--- config.mk ---
export PLATFORM = asap7
export DESIGN_NAME = matricula_validator
export DESIGN_NICKNAME = d
export VERILOG_FILES = /design/src/rtl/matricula_validator.sv
export SDC_FILE = /design/constraint.sdc
export NUM_CORES = 1
export LEC_CHECK = 0
export ABC_AREA = 1
export BUFFER_PORTS_ARGS = -buffer_cell BUFx2_ASAP7_75t_R
export CORE_ASPECT_RATIO = 0.75
export CORE_MARGIN = 2
export CORE_UTILIZATION = 58
export CORNER = WC
export CTS_BUF_LIST = BUFx4_ASAP7_75t_R BUFx8_ASAP7_75t_R
export CTS_CLUSTER_SIZE = 20
export DETAILED_ROUTE_END_ITERATION = 10
export PLACE_DENSITY = 0.85
export SYNTH_ARGS = -nofsm -noshare
export SYNTH_HDL_FRONTEND = slang
export SYNTH_SLANG_ARGS = --single-unit
export TNS_END_PERCENT = 50
--- constraint.sdc ---
# times in ps, capacitances in fF
create_clock -name CLK -period 405 [get_ports CLK]
set_input_delay 81 -clock CLK [delete_from_list [all_inputs] [get_ports CLK]]
set_output_delay 81 -clock CLK [all_outputs]
set_load 1 [all_outputs]
--- src/rtl/matricula_validator.sv ---
// rtl/matricula_validator.sv - licence plate assembler, format checker and whitelist matcher
// Collects six characters, checks pair format, matches against a programmable whitelist.
module matricula_validator #(
  parameter int NPLATES = 4,
  parameter int TIMEOUT = 1000,
  localparam int AW = $clog2(NPLATES)
) (
  input  logic          CLK,
  input  logic          RST_N,
  input  logic [7:0]    CharIn,
  input  logic          CharVal,
  input  logic          Clear,
  input  logic          ProgEn,
  input  logic [AW-1:0] ProgAddr,
  input  logic [47:0]   ProgData,
  output logic          MatrVal,
  output logic          MatrInv,
  output logic          Erro,
  output logic          Busy
);

  localparam int CW = $clog2(TIMEOUT + 1);

  typedef enum logic [1:0] {IDLE, COLLECT, COMPARE} state_t;

  state_t        state_q, state_d;
  logic [2:0]    idx_q, idx_d;
  logic [CW-1:0] cnt_q, cnt_d;
  logic [7:0]    chr_q [6];
  logic [7:0]    chr_d [6];
  logic          val_q, val_d, inv_q, inv_d, erro_q, erro_d, busy_q, busy_d;

  logic [47:0]        wl_q [NPLATES];
  logic [NPLATES-1:0] wl_vld_q;

  logic [47:0] plate;
  logic [2:0]  pair_let, pair_dig;
  logic        well_formed, match;

  function automatic logic is_let(input logic [7:0] c);
    return (c >= 8'h41) && (c <= 8'h5A);
  endfunction

  function automatic logic is_dig(input logic [7:0] c);
    return (c >= 8'h30) && (c <= 8'h39);
  endfunction

  assign plate = {chr_q[0], chr_q[1], chr_q[2], chr_q[3], chr_q[4], chr_q[5]};

  always_comb begin
    pair_let = '0;
    pair_dig = '0;
    match    = 1'b0;
    for (int p = 0; p < 3; p++) begin
      pair_let[p] = is_let(chr_q[2*p]) && is_let(chr_q[2*p+1]);
      pair_dig[p] = is_dig(chr_q[2*p]) && is_dig(chr_q[2*p+1]);
    end
    for (int i = 0; i < NPLATES; i++) begin
      if (wl_vld_q[i] && (wl_q[i] == plate)) match = 1'b1;
    end
    well_formed = (&(pair_let | pair_dig)) && (|pair_let) && (|pair_dig);
  end

  always_comb begin
    state_d = state_q;
    idx_d   = idx_q;
    cnt_d   = cnt_q;
    chr_d   = chr_q;
    val_d   = 1'b0;
    inv_d   = 1'b0;
    erro_d  = 1'b0;
    case (state_q)
      IDLE: begin
        if (CharVal) begin
          chr_d[0] = CharIn;
          idx_d    = 3'd1;
          cnt_d    = '0;
          state_d  = COLLECT;
        end
      end
      COLLECT: begin
        if (Clear) begin
          state_d = IDLE;
          idx_d   = 3'd0;
          cnt_d   = '0;
        end else if (CharVal) begin
          chr_d[idx_q] = CharIn;
          cnt_d        = '0;
          if (idx_q == 3'd5) begin
            idx_d   = 3'd0;
            state_d = COMPARE;
          end else begin
            idx_d = idx_q + 3'd1;
          end
        end else begin
          // Saturating idle counter; the edge it reaches TIMEOUT is the Erro edge.
          if (cnt_q != CW'(TIMEOUT)) cnt_d = cnt_q + CW'(1);
          if (cnt_d == CW'(TIMEOUT)) begin
            state_d = IDLE;
            idx_d   = 3'd0;
            erro_d  = 1'b1;
          end
        end
      end
      COMPARE: begin
        state_d = IDLE;
        if (!Clear) begin
          val_d = well_formed && match;
          inv_d = !(well_formed && match);
        end
      end
      default: state_d = IDLE;
    endcase
    busy_d = (state_d != IDLE);
  end

  always_ff @(posedge CLK or negedge RST_N) begin
    if (!RST_N) begin
      state_q <= IDLE;
      idx_q   <= 3'd0;
      cnt_q   <= '0;
      val_q   <= 1'b0;
      inv_q   <= 1'b0;
      erro_q  <= 1'b0;
      busy_q  <= 1'b0;
      for (int i = 0; i < 6; i++) chr_q[i] <= 8'h00;
    end else begin
      state_q <= state_d;
      idx_q   <= idx_d;
      cnt_q   <= cnt_d;
      val_q   <= val_d;
      inv_q   <= inv_d;
      erro_q  <= erro_d;
      busy_q  <= busy_d;
      chr_q   <= chr_d;
    end
  end

  // A write on the COMPARE edge lands after the match above was already sampled.
  always_ff @(posedge CLK or negedge RST_N) begin
    if (!RST_N) begin
      wl_vld_q <= '0;
      for (int i = 0; i < NPLATES; i++) wl_q[i] <= 48'h0;
    end else if (ProgEn) begin
      wl_q[ProgAddr]     <= ProgData;
      wl_vld_q[ProgAddr] <= |ProgData;
    end
  end

  assign MatrVal = val_q;
  assign MatrInv = inv_q;
  assign Erro    = erro_q;
  assign Busy    = busy_q;

endmodule

==> Yosys cells after proc, flatten, opt, wreduce, memory -nomap -nowiden <==
Cells that the tools add are included.
{ "totals": {"output_inout_bits": 4, "elab_cells": 152, "regBits": 263} }
{ "op_classes": {"addsub": 2, "magnitude_cmp": 30, "reduce_logical": 40, "n_bitwise": 4, "n_eq_ne": 13, "muxes": 45} }
{ "op_table": {"columns": ["operator", "count"], "rows": [
  ["192-bit bitwise mux", 1],
  ["48-bit equality test", 4],
  ["48-bit two-way mux", 3],
  ["48-bit demux with 2-bit select", 1],
  ["10-bit two-way mux", 7],
  ["48-bit bitwise mux", 1],
  ["8-bit by 6-bit greater-or-equal comparator with 1-bit output, second input constant", 6],
  ["8-bit by 7-bit greater-or-equal comparator with 1-bit output, second input constant", 6],
  ["8-bit by 6-bit less-or-equal comparator with 1-bit output, second input constant", 6],
  ["8-bit by 7-bit less-or-equal comparator with 1-bit output, second input constant", 6],
  ["48-bit OR reduction", 1],
  ["1-bit logical AND", 28],
  ["8-bit demux with 3-bit select", 1],
  ["10-bit one-hot mux with 2 select lines", 1],
  ["8-bit two-way mux", 2],
  ["8-bit one-hot mux with 2 select lines", 1],
  ["3-bit two-way mux", 5],
  ["1-bit two-way mux", 13],
  ["10-bit by 1-bit adder with 10-bit output, second input constant", 1],
  ["10-bit equality test, second input constant", 1],
  ["2-bit two-way mux", 5],
  ["10-bit != test, second input constant", 1],
  ["3-bit AND reduction", 3],
  ["2-bit != test, second input constant", 3],
  ["25 further kinds", 27]
]} }

==> Logic depth before layout (Yosys ltp) <==
Gate-level depths: netlist of the first run.
{ "logic_depth": {"word_depth": 11, "mapped_depth": 13} }

==> Worst setup path before layout of the first run <==
No wires, ideal clock.
{ "synth_timing": {"path_kind": "register -> register", "startpoint": "reg chr_q[8] (netlist bit)", "endpoint": "reg inv_q, in the netlist MatrInv", "path_stages_with_launch": 13, "setup_ps": 37.5, "period_less_slack_ps": 439.0, "n_path_buf": 0, "required_time_ps": 367.5, "t_arrival_ps": 401.5, "setup_slack_ps": -34.0, "path_cell_list": "DFFASRHQNx1 -> INVx1 -> NAND2x1 -> NAND2x1 -> NOR2x1 -> NAND2x1 -> NOR2x1 -> NAND2x1 -> NOR2x1 -> NAND2x1 -> NAND2x1 -> OR2x2 -> AOI21x1"} }
{ "synth_via": {"elab_chain_len": 11} }
{ "synth_lines": {"columns": ["item", "line", "rtl"], "rows": [
  ["from (decl)", "29", "logic [7:0] chr_q [6];"],
  ["from (signal assigned)", "135", "chr_q <= chr_d;"],
  ["8-bit by 7-bit greater-or-equal comparator with 1-bit output, or another cell as far along", "41", "return (c >= 8'h41) && (c <= 8'h5A);"],
  ["1-bit logical AND, on equally long branches", "41, 45", null],
  ["1-bit logical AND, on equally long branches", "55, 56", null],
  ["3-bit OR", "61", "well_formed = (&(pair_let | pair_dig)) && (|pair_let) && (|pair_dig);"],
  ["3-bit AND reduction", "61", null],
  ["1-bit logical AND (2 in a row)", "61", null],
  ["1-bit logical AND *", "109", "inv_d = !(well_formed && match);"],
  ["1-bit logical NOT *", "109", null],
  ["1-bit two-way mux *", "107", "if (!Clear) begin"],
  ["1-bit two-way mux *", "72", "case (state_q)"],
  ["net inv_d", "31", "logic val_q, val_d, inv_q, inv_d, erro_q, erro_d, busy_q, busy_d;"],
  ["to (signal assigned)", "132", "inv_q <= inv_d;"],
  ["to (decl)", "31", null]
]} }
Mark *: on every way through the listed nets, which the timed path passes. The rest lies on a longest branch.
A chain may end at the register's enable or synchronous reset.

==> Worst setup path in the final report of the first run <==
{ "layout_timing": {"startpoint": "reg chr_q[35] (netlist bit)", "endpoint": "reg inv_q, in the netlist MatrInv"} }
Same word-level chain as after synthesis.

==> flow_metrics.env, run 1 <==
export IMPL_pre_cts_ws_ps=-48.8
export IMPL_clock_sinks=263
export IMPL_hold_viol=0
export IMPL_grt_use_total=0.135
export IMPL_grt_pass1_wl_um=9630
export IMPL_syn2layout_area_growth_pct=22.5
export IMPL_coreArea_um2=389
export IMPL_finalCritPeriodShare=1.15
export IMPL_insertion_delay_ps=127
export IMPL_syn_area_um2=229
export IMPL_avgSynthCellArea_um2=0.138
export IMPL_clockBufferDepth=3
export IMPL_critPathLaunchType="register"
export IMPL_cp_end_kind="register"
export IMPL_clkTransAtPathRegs_ps=25
export IMPL_portBuffers=66
export IMPL_worst_setup_path_type="register to register"
export IMPL_drt_total_wl_um=6640
export IMPL_final_cell_area_um2=281
export IMPL_max_slew_margin=0.541
export IMPL_dr_total_vias=18300
export IMPL_dp_cells=2325
export IMPL_irDropWorstVdd_mv=3.99
export IMPL_rows=63
export IMPL_layoutNonFillerInstCount=2444
export IMPL_status="finished, violations left"
export IMPL_worstPathArrival_ps=557
export IMPL_setup_viol=7
export IMPL_maxSlewViolCount=0
export IMPL_antenna_cells=0
export IMPL_cts_buffers=31
export IMPL_power_leakage_nw=2740
export IMPL_ios=67
export IMPL_whs_endpoint="chr_q[20]$_DFFE_PN0P_"
export IMPL_violations="setup timing"
export IMPL_firstDrtPassIters=4
export IMPL_fin_worst_skew_ps=7.85
export IMPL_required_ps=496
export IMPL_dieArea_um2=572
export IMPL_maxCapViolations=0
export IMPL_timing_rr_start="chr_q[35]$_DFFE_PN0P_"
export IMPL_max_slew_worst_pin_slew_ps=147
export IMPL_hold_class="input port to register"
export IMPL_hold_ws_ps=10.4
export IMPL_start_util=0.589
export IMPL_fin_crit_ps=466
export IMPL_nets=2358
export IMPL_synth_top_area_cell="DFFASRHQNx1"
export IMPL_synth_seq_area_share=0.435
export IMPL_ys_ff_latch=263
export IMPL_clock_root_buffer="BUFx8"
export IMPL_finalPower_mw=2.33
export IMPL_yosysMostFrequentCell="NOR2x1"
export IMPL_grt_max_degree=48
export IMPL_synth_main_ff_cell="DFFASRHQNx1"
export IMPL_detail_route_antenna_nets=0
export IMPL_fill_cells=1881
export IMPL_synth_commonest_cells="NOR2x1, DFFASRHQNx1, AO21x1"
export IMPL_r2r_end="MatrInv$_DFF_PN0_"
export IMPL_grt_setup_unrepaired="yes"
export IMPL_tns_ps=-228
export IMPL_path_max_fanout=7
export IMPL_hpwlAfterDp_um=5250
export IMPL_utilization=0.721
export IMPL_synthArstFlopShare=1.00
export IMPL_drtIter0Drc=556
export IMPL_drive_above_1_share=0.279
export IMPL_rr_worst_depth=11
export IMPL_h_tree_depth=1
export IMPL_yosysUniqueCellTypes=37
export IMPL_timing_final_ws_setup_ps=-61.2
export IMPL_hp_start="CharIn[4]"
export IMPL_fmax_mhz=2140
export IMPL_synth_area_leaders="DFFASRHQNx1, NOR2x1, AO21x1, NAND2x1, XOR2x2"
export IMPL_drc=0
export IMPL_hold_path_depth=2
export IMPL_rrSetupSlack_ps=-61
export IMPL_wire_per_inst_um=2.71
export IMPL_synthCells=1660
export IMPL_gp_congestion=0.753
export IMPL_die_h_um=21.2
export IMPL_powerDensity_nw_per_um2=8280
export IMPL_yosys_warnings=1
export IMPL_dpl_cell_area_um2=267
export IMPL_grt_pass1_vias=16200
export IMPL_die_w_um=27.0
export IMPL_viasPerCell=7.50
export IMPL_cts_tree="built"
export IMPL_grt_overflow=0
export IMPL_yosysTopAreaCellShare=0.435
==> cells by family (layout without fill, tap and decap cells) <==
family                    Yosys count  after routing  share of synthesized area
and+or+nand+nor                   668            668                      0.270
AOI/OAI and AO/OA                 364            364                      0.162
buffers and inverters             280            676                     0.0750
DFF                               263            263                      0.435
xor gates and xnor gates           84             84                     0.0587
other                               1            263                   0.000191
==> state kept, by name, summed over array words and instances, names as in the netlist <==
| register | count |
|---|---|
| Busy | 1 |
| Erro | 1 |
| MatrInv | 1 |
| MatrVal | 1 |
| chr_q | 48 |
| cnt_q | 10 |
| idx_q | 3 |
| state_q | 2 |
| wl_q | 192 |
| wl_vld_q | 4 |
==> placed cells by master, fill, tap and decap left out, drive strengths merged <==
cell type  synthesis  layout
AOI22             39      39
OAI21              9       9
AND3              36      36
AND2              14      14
AOI21             10      10
INV              179     184
OAI22             28      28
OR2                8       8
BUF              101     492
DFFASRHQN        263     263
TIEHI              1     263
OA22               3       3
OR4               20      20
AOI211             1       1
AO22               8       8
NAND3             22      22
AO32               2       2
XOR2              44      44
NAND2            172     172
NOR2             357     357
XNOR2             40      40
AND5               2       2
NOR3              15      15
OR3               12      12
AO21             254     254
OA21              10      10
AND4              10      10
==> worst max path at each step <==
stage                                      from              endpoint  slack, ps  cells after the start
after global routing      chr_q[35]$_DFFE_PN0P_     MatrInv$_DFF_PN0_        -65                     11
after global placement    chr_q[35]$_DFFE_PN0P_     MatrInv$_DFF_PN0_        -47                     11
after floorplan            cnt_q[0]$_DFFE_PN0P_  idx_q[1]$_DFFE_PN0P_        -31                      9
after detailed placement  chr_q[35]$_DFFE_PN0P_     MatrInv$_DFF_PN0_        -49                     11
after CTS                 chr_q[35]$_DFFE_PN0P_     MatrInv$_DFF_PN0_        -42                     11
final                     chr_q[35]$_DFFE_PN0P_     MatrInv$_DFF_PN0_        -61                     11
==> metal layers <==
layer  share of wire  up-vias  wire length, um  track usage
M1                 -     6324                -            -
M5             0.035       16              229       0.0275
M6            0.0033        0               22            0
M7                 0        -                0            0
M4              0.23      200             1500       0.0733
M2              0.28     9687             1880        0.313
M3              0.45     2095             3000        0.253
==> area by class of cell <==
cell class / instances / area (um^2) / share of cell area
well taps: 126 / 3.67 / 0.0131
multi-input cells: 1116 / 113 / 0.402
clock inverters: 5 / 0.350 / 0.00125
clock buffers: 51 / 7.90 / 0.0281
repair buffers: 441 / 36.7 / 0.131
tie cells: 263 / 11.5 / 0.0409
flip-flops and latches: 263 / 99.7 / 0.355
inverters: 179 / 8.31 / 0.0296
==> critical path, cell delays in order (launching register included) <==
cell	delay (ps)
DFFASRHQNx1	104
BUFx6f	44
XOR2x2	55
NOR2x1	21
NAND2x1	29
NOR2x1	28
NAND2x1	22
NOR2x1	23
NAND2x1	24
NAND2x1	21
OR2x2	39
AOI21x1	16
==> where the power goes <==
part	switching, mW	internal (mW)
clock network	0.218	0.291
registers	0.111	0.633
logic	0.557	0.513
total	0.885	1.44
==> repair_timing <==
action                     CTS  global route
gates resized for setup      8             9
setup buffers               10             7
hold buffers                44             2
hold endpoints to repair   191             3
pin swaps                    5            11
setup endpoints to repair   22            16
Power figures use the tool's default switching activity.
==> run 2: changes to the inputs <==
Settings changed: CORE_UTILIZATION 58 to 63, PLACE_DENSITY 0.85 to 0.87.
Clock period 405 ps to 480 ps, I/O delays scaled along.
==> run 2 against run 1 <==
Against the previous run:
- the flow now finishes without violations
- critical endpoint is now MatrVal$_DFF_PN0_
- count of clock-buffer cells in the layout down 8
- critical path type unchanged
- clock skew decreased by 0.23 ps
- worst hold slack lost 0.99 ps
- setup slack improved by 68 ps
- via count decreased by 6.6%
- power shrank 22%
- sequential power is 13% lower
==> flow_metrics.env, run 2 (synthesized netlist as in run 1, its figures left out) <==
export IMPL_hold_viol=0
export IMPL_drtIter0Drc=493
export IMPL_use_m3=0.247
export IMPL_drc=0
export IMPL_critPathBufInv=1
export IMPL_cts_tree="built"
export IMPL_dp_cells=2110
export IMPL_drive_above_1_share=0.182
export IMPL_ios=67
export IMPL_dpl_cell_area_um2=249
export IMPL_maxCapViolations=0
export IMPL_clock_sinks=263
export IMPL_layoutNonFillerInstCount=2171
export IMPL_clockBufferDepth=3
export IMPL_h_tree_depth=1
export IMPL_seqCellArea_um2=99.7
export IMPL_utilization=0.724
export IMPL_use_m2=0.326
export IMPL_grt_busiest_layer="M2"
export IMPL_status="finished, final reports clean"
export IMPL_insertion_delay_ps=126
export IMPL_fin_crit_ps=473
export IMPL_powerDensity_nw_per_um2=7040
export IMPL_die_w_um=26.0
export IMPL_gp_congestion=0.709
export IMPL_final_cell_mix="NOR2x1, DFFASRHQNx1, TIEHIx1, AO21x1, NAND2x1"
export IMPL_cts_buffers=30
export IMPL_fmax_mhz=2110
export IMPL_fin_worst_skew_ps=7.62
export IMPL_die_h_um=20.5
export IMPL_regMostFlops="wl_q"
export IMPL_rows=60
export IMPL_antenna_cells=0
export IMPL_max_slew_worst_pin_slew_ps=186
export IMPL_worstPathCellList="INVx1, AND4x1, AND4x1, AOI21x1, AOI21x1, OAI21x1, NOR3x1"
export IMPL_clkTransAtPathRegs_ps=25
export IMPL_portBuffers=66
export IMPL_wire_per_inst_um=2.85
export IMPL_detail_route_antenna_nets=0
export IMPL_coreArea_um2=356
export IMPL_largest_register_ffs=192
export IMPL_hp_start="ProgData[2]"
export IMPL_grt_use_total=0.135
export IMPL_m4_usage=0.0675
export IMPL_fill_cells=1704
export IMPL_setup_viol=0
export IMPL_whs_endpoint="wl_q[98]$_DFFE_PN0P_"
export IMPL_grt_setup_unrepaired="no"
export IMPL_rrSetupSlack_ps=7
export IMPL_firstDrtPassIters=4
export IMPL_grt_overflow=0
export IMPL_multi_input_area_um2=112
export IMPL_irDropWorstVdd_mv=4.91
export IMPL_finalCritPeriodShare=0.986
export IMPL_r2r_end="MatrVal$_DFF_PN0_"
export IMPL_path_max_fanout=6
export IMPL_hpwlAfterDp_um=4860
export IMPL_critPathLaunchType="register"
export IMPL_hold_path_depth=2
export IMPL_tns_ps=0
export IMPL_grt_pass1_wl_um=8920
export IMPL_worst_setup_path_type="register to register"
export IMPL_max_slew_margin=0.418
export IMPL_required_ps=567
export IMPL_grt_max_degree=66
export IMPL_power_leakage_nw=2300
export IMPL_rr_worst_depth=7
export IMPL_cp_end_kind="register"
export IMPL_maxSlewViolCount=0
export IMPL_nets=2097
export IMPL_reg_top3="wl_q x192, chr_q x48, cnt_q x10"
export IMPL_viasPerCell=7.88
export IMPL_timing_rr_start="chr_q[28]$_DFFE_PN0P_"
export IMPL_worstPathArrival_ps=560
export IMPL_hold_ws_ps=9.40
export IMPL_critical_path_top_delay_family="simple AND/OR/NAND/NOR gates"
export IMPL_layout_commonest_cell="NOR2x1"
export IMPL_dr_total_vias=17100
export IMPL_clock_root_buffer="BUFx8"
export IMPL_syn2layout_area_growth_pct=12.4
export IMPL_hold_class="input port to register"
export IMPL_final_cell_area_um2=258
export IMPL_max_stage_delay_ps=127
export IMPL_grt_pass1_vias=14600
export IMPL_cp_slowest_cell="DFFASRHQNx1"
export IMPL_drt_total_wl_um=6180
export IMPL_dieArea_um2=534
export IMPL_start_util=0.644
[run 2: worst max-delay path by stage]
| stage | startpoint | slack [ps] | end | cells past startpoint |
|---|---|---|---|---|
| floorplan | chr_q[8]$_DFFE_PN0P_ | 41 | MatrInv$_DFF_PN0_ | 12 |
| global placement | chr_q[46]$_DFFE_PN0P_ | 4 | MatrInv$_DFF_PN0_ | 11 |
| detailed placement | chr_q[46]$_DFFE_PN0P_ | 4 | MatrInv$_DFF_PN0_ | 11 |
| CTS | chr_q[13]$_DFFE_PN0P_ | 3 | MatrInv$_DFF_PN0_ | 10 |
| global route | chr_q[28]$_DFFE_PN0P_ | 0.5 | MatrVal$_DFF_PN0_ | 7 |
| finish | chr_q[28]$_DFFE_PN0P_ | 7 | MatrVal$_DFF_PN0_ | 7 |
[run 2: cell type report]
class,count,area share
tie,263,0.0446
multi-input combinational,1116,0.436
clock inverter,6,0.00153
tap,120,0.0136
timing repair buffer,181,0.0586
clock buffer,43,0.0269
sequential,263,0.387
inverter,179,0.0321
[run 2: what timing repair did]
item | 4_1_cts | 5_1_grt
hold buffers | 1 | 1
endpoints found under the setup margin | 1 | 2
hold endpoints to repair | 37 | 7
setup buffers | 2 | 8
pin swaps | 0 | 0
resized for setup | 0 | 2
[run 2: metal layers]
metal / up-vias / share of wire / routed length, um
M1: 5797 / - / -
M2: 9142 / 0.29 / 1810
M3: 1975 / 0.45 / 2770
M4: 185 / 0.22 / 1360
M5: 12 / 0.035 / 218
M6: 0 / 0.0016 / 10
M7: - / 0 / 0
[run 2: power by group]
group	internal, mW	leakage, nW	switching, mW
Clock	0.218	134	0.177
Sequential	0.534	602	0.109
Combinational	0.351	1570	0.424
[run 2: stage by stage]
| step | setup slack [ps] | power [mW] |
|---|---|---|
| 3_3_place_gp | 4.19 | 1.38 |
| 5_1_grt | 0.475 | 1.85 |
| 6_report | 6.76 | 1.81 |
| 3_5_place_dp | 4.16 | 1.39 |
| 2_1_floorplan | 41.0 | 1.24 |
| 4_1_cts | 3.26 | 1.78 |
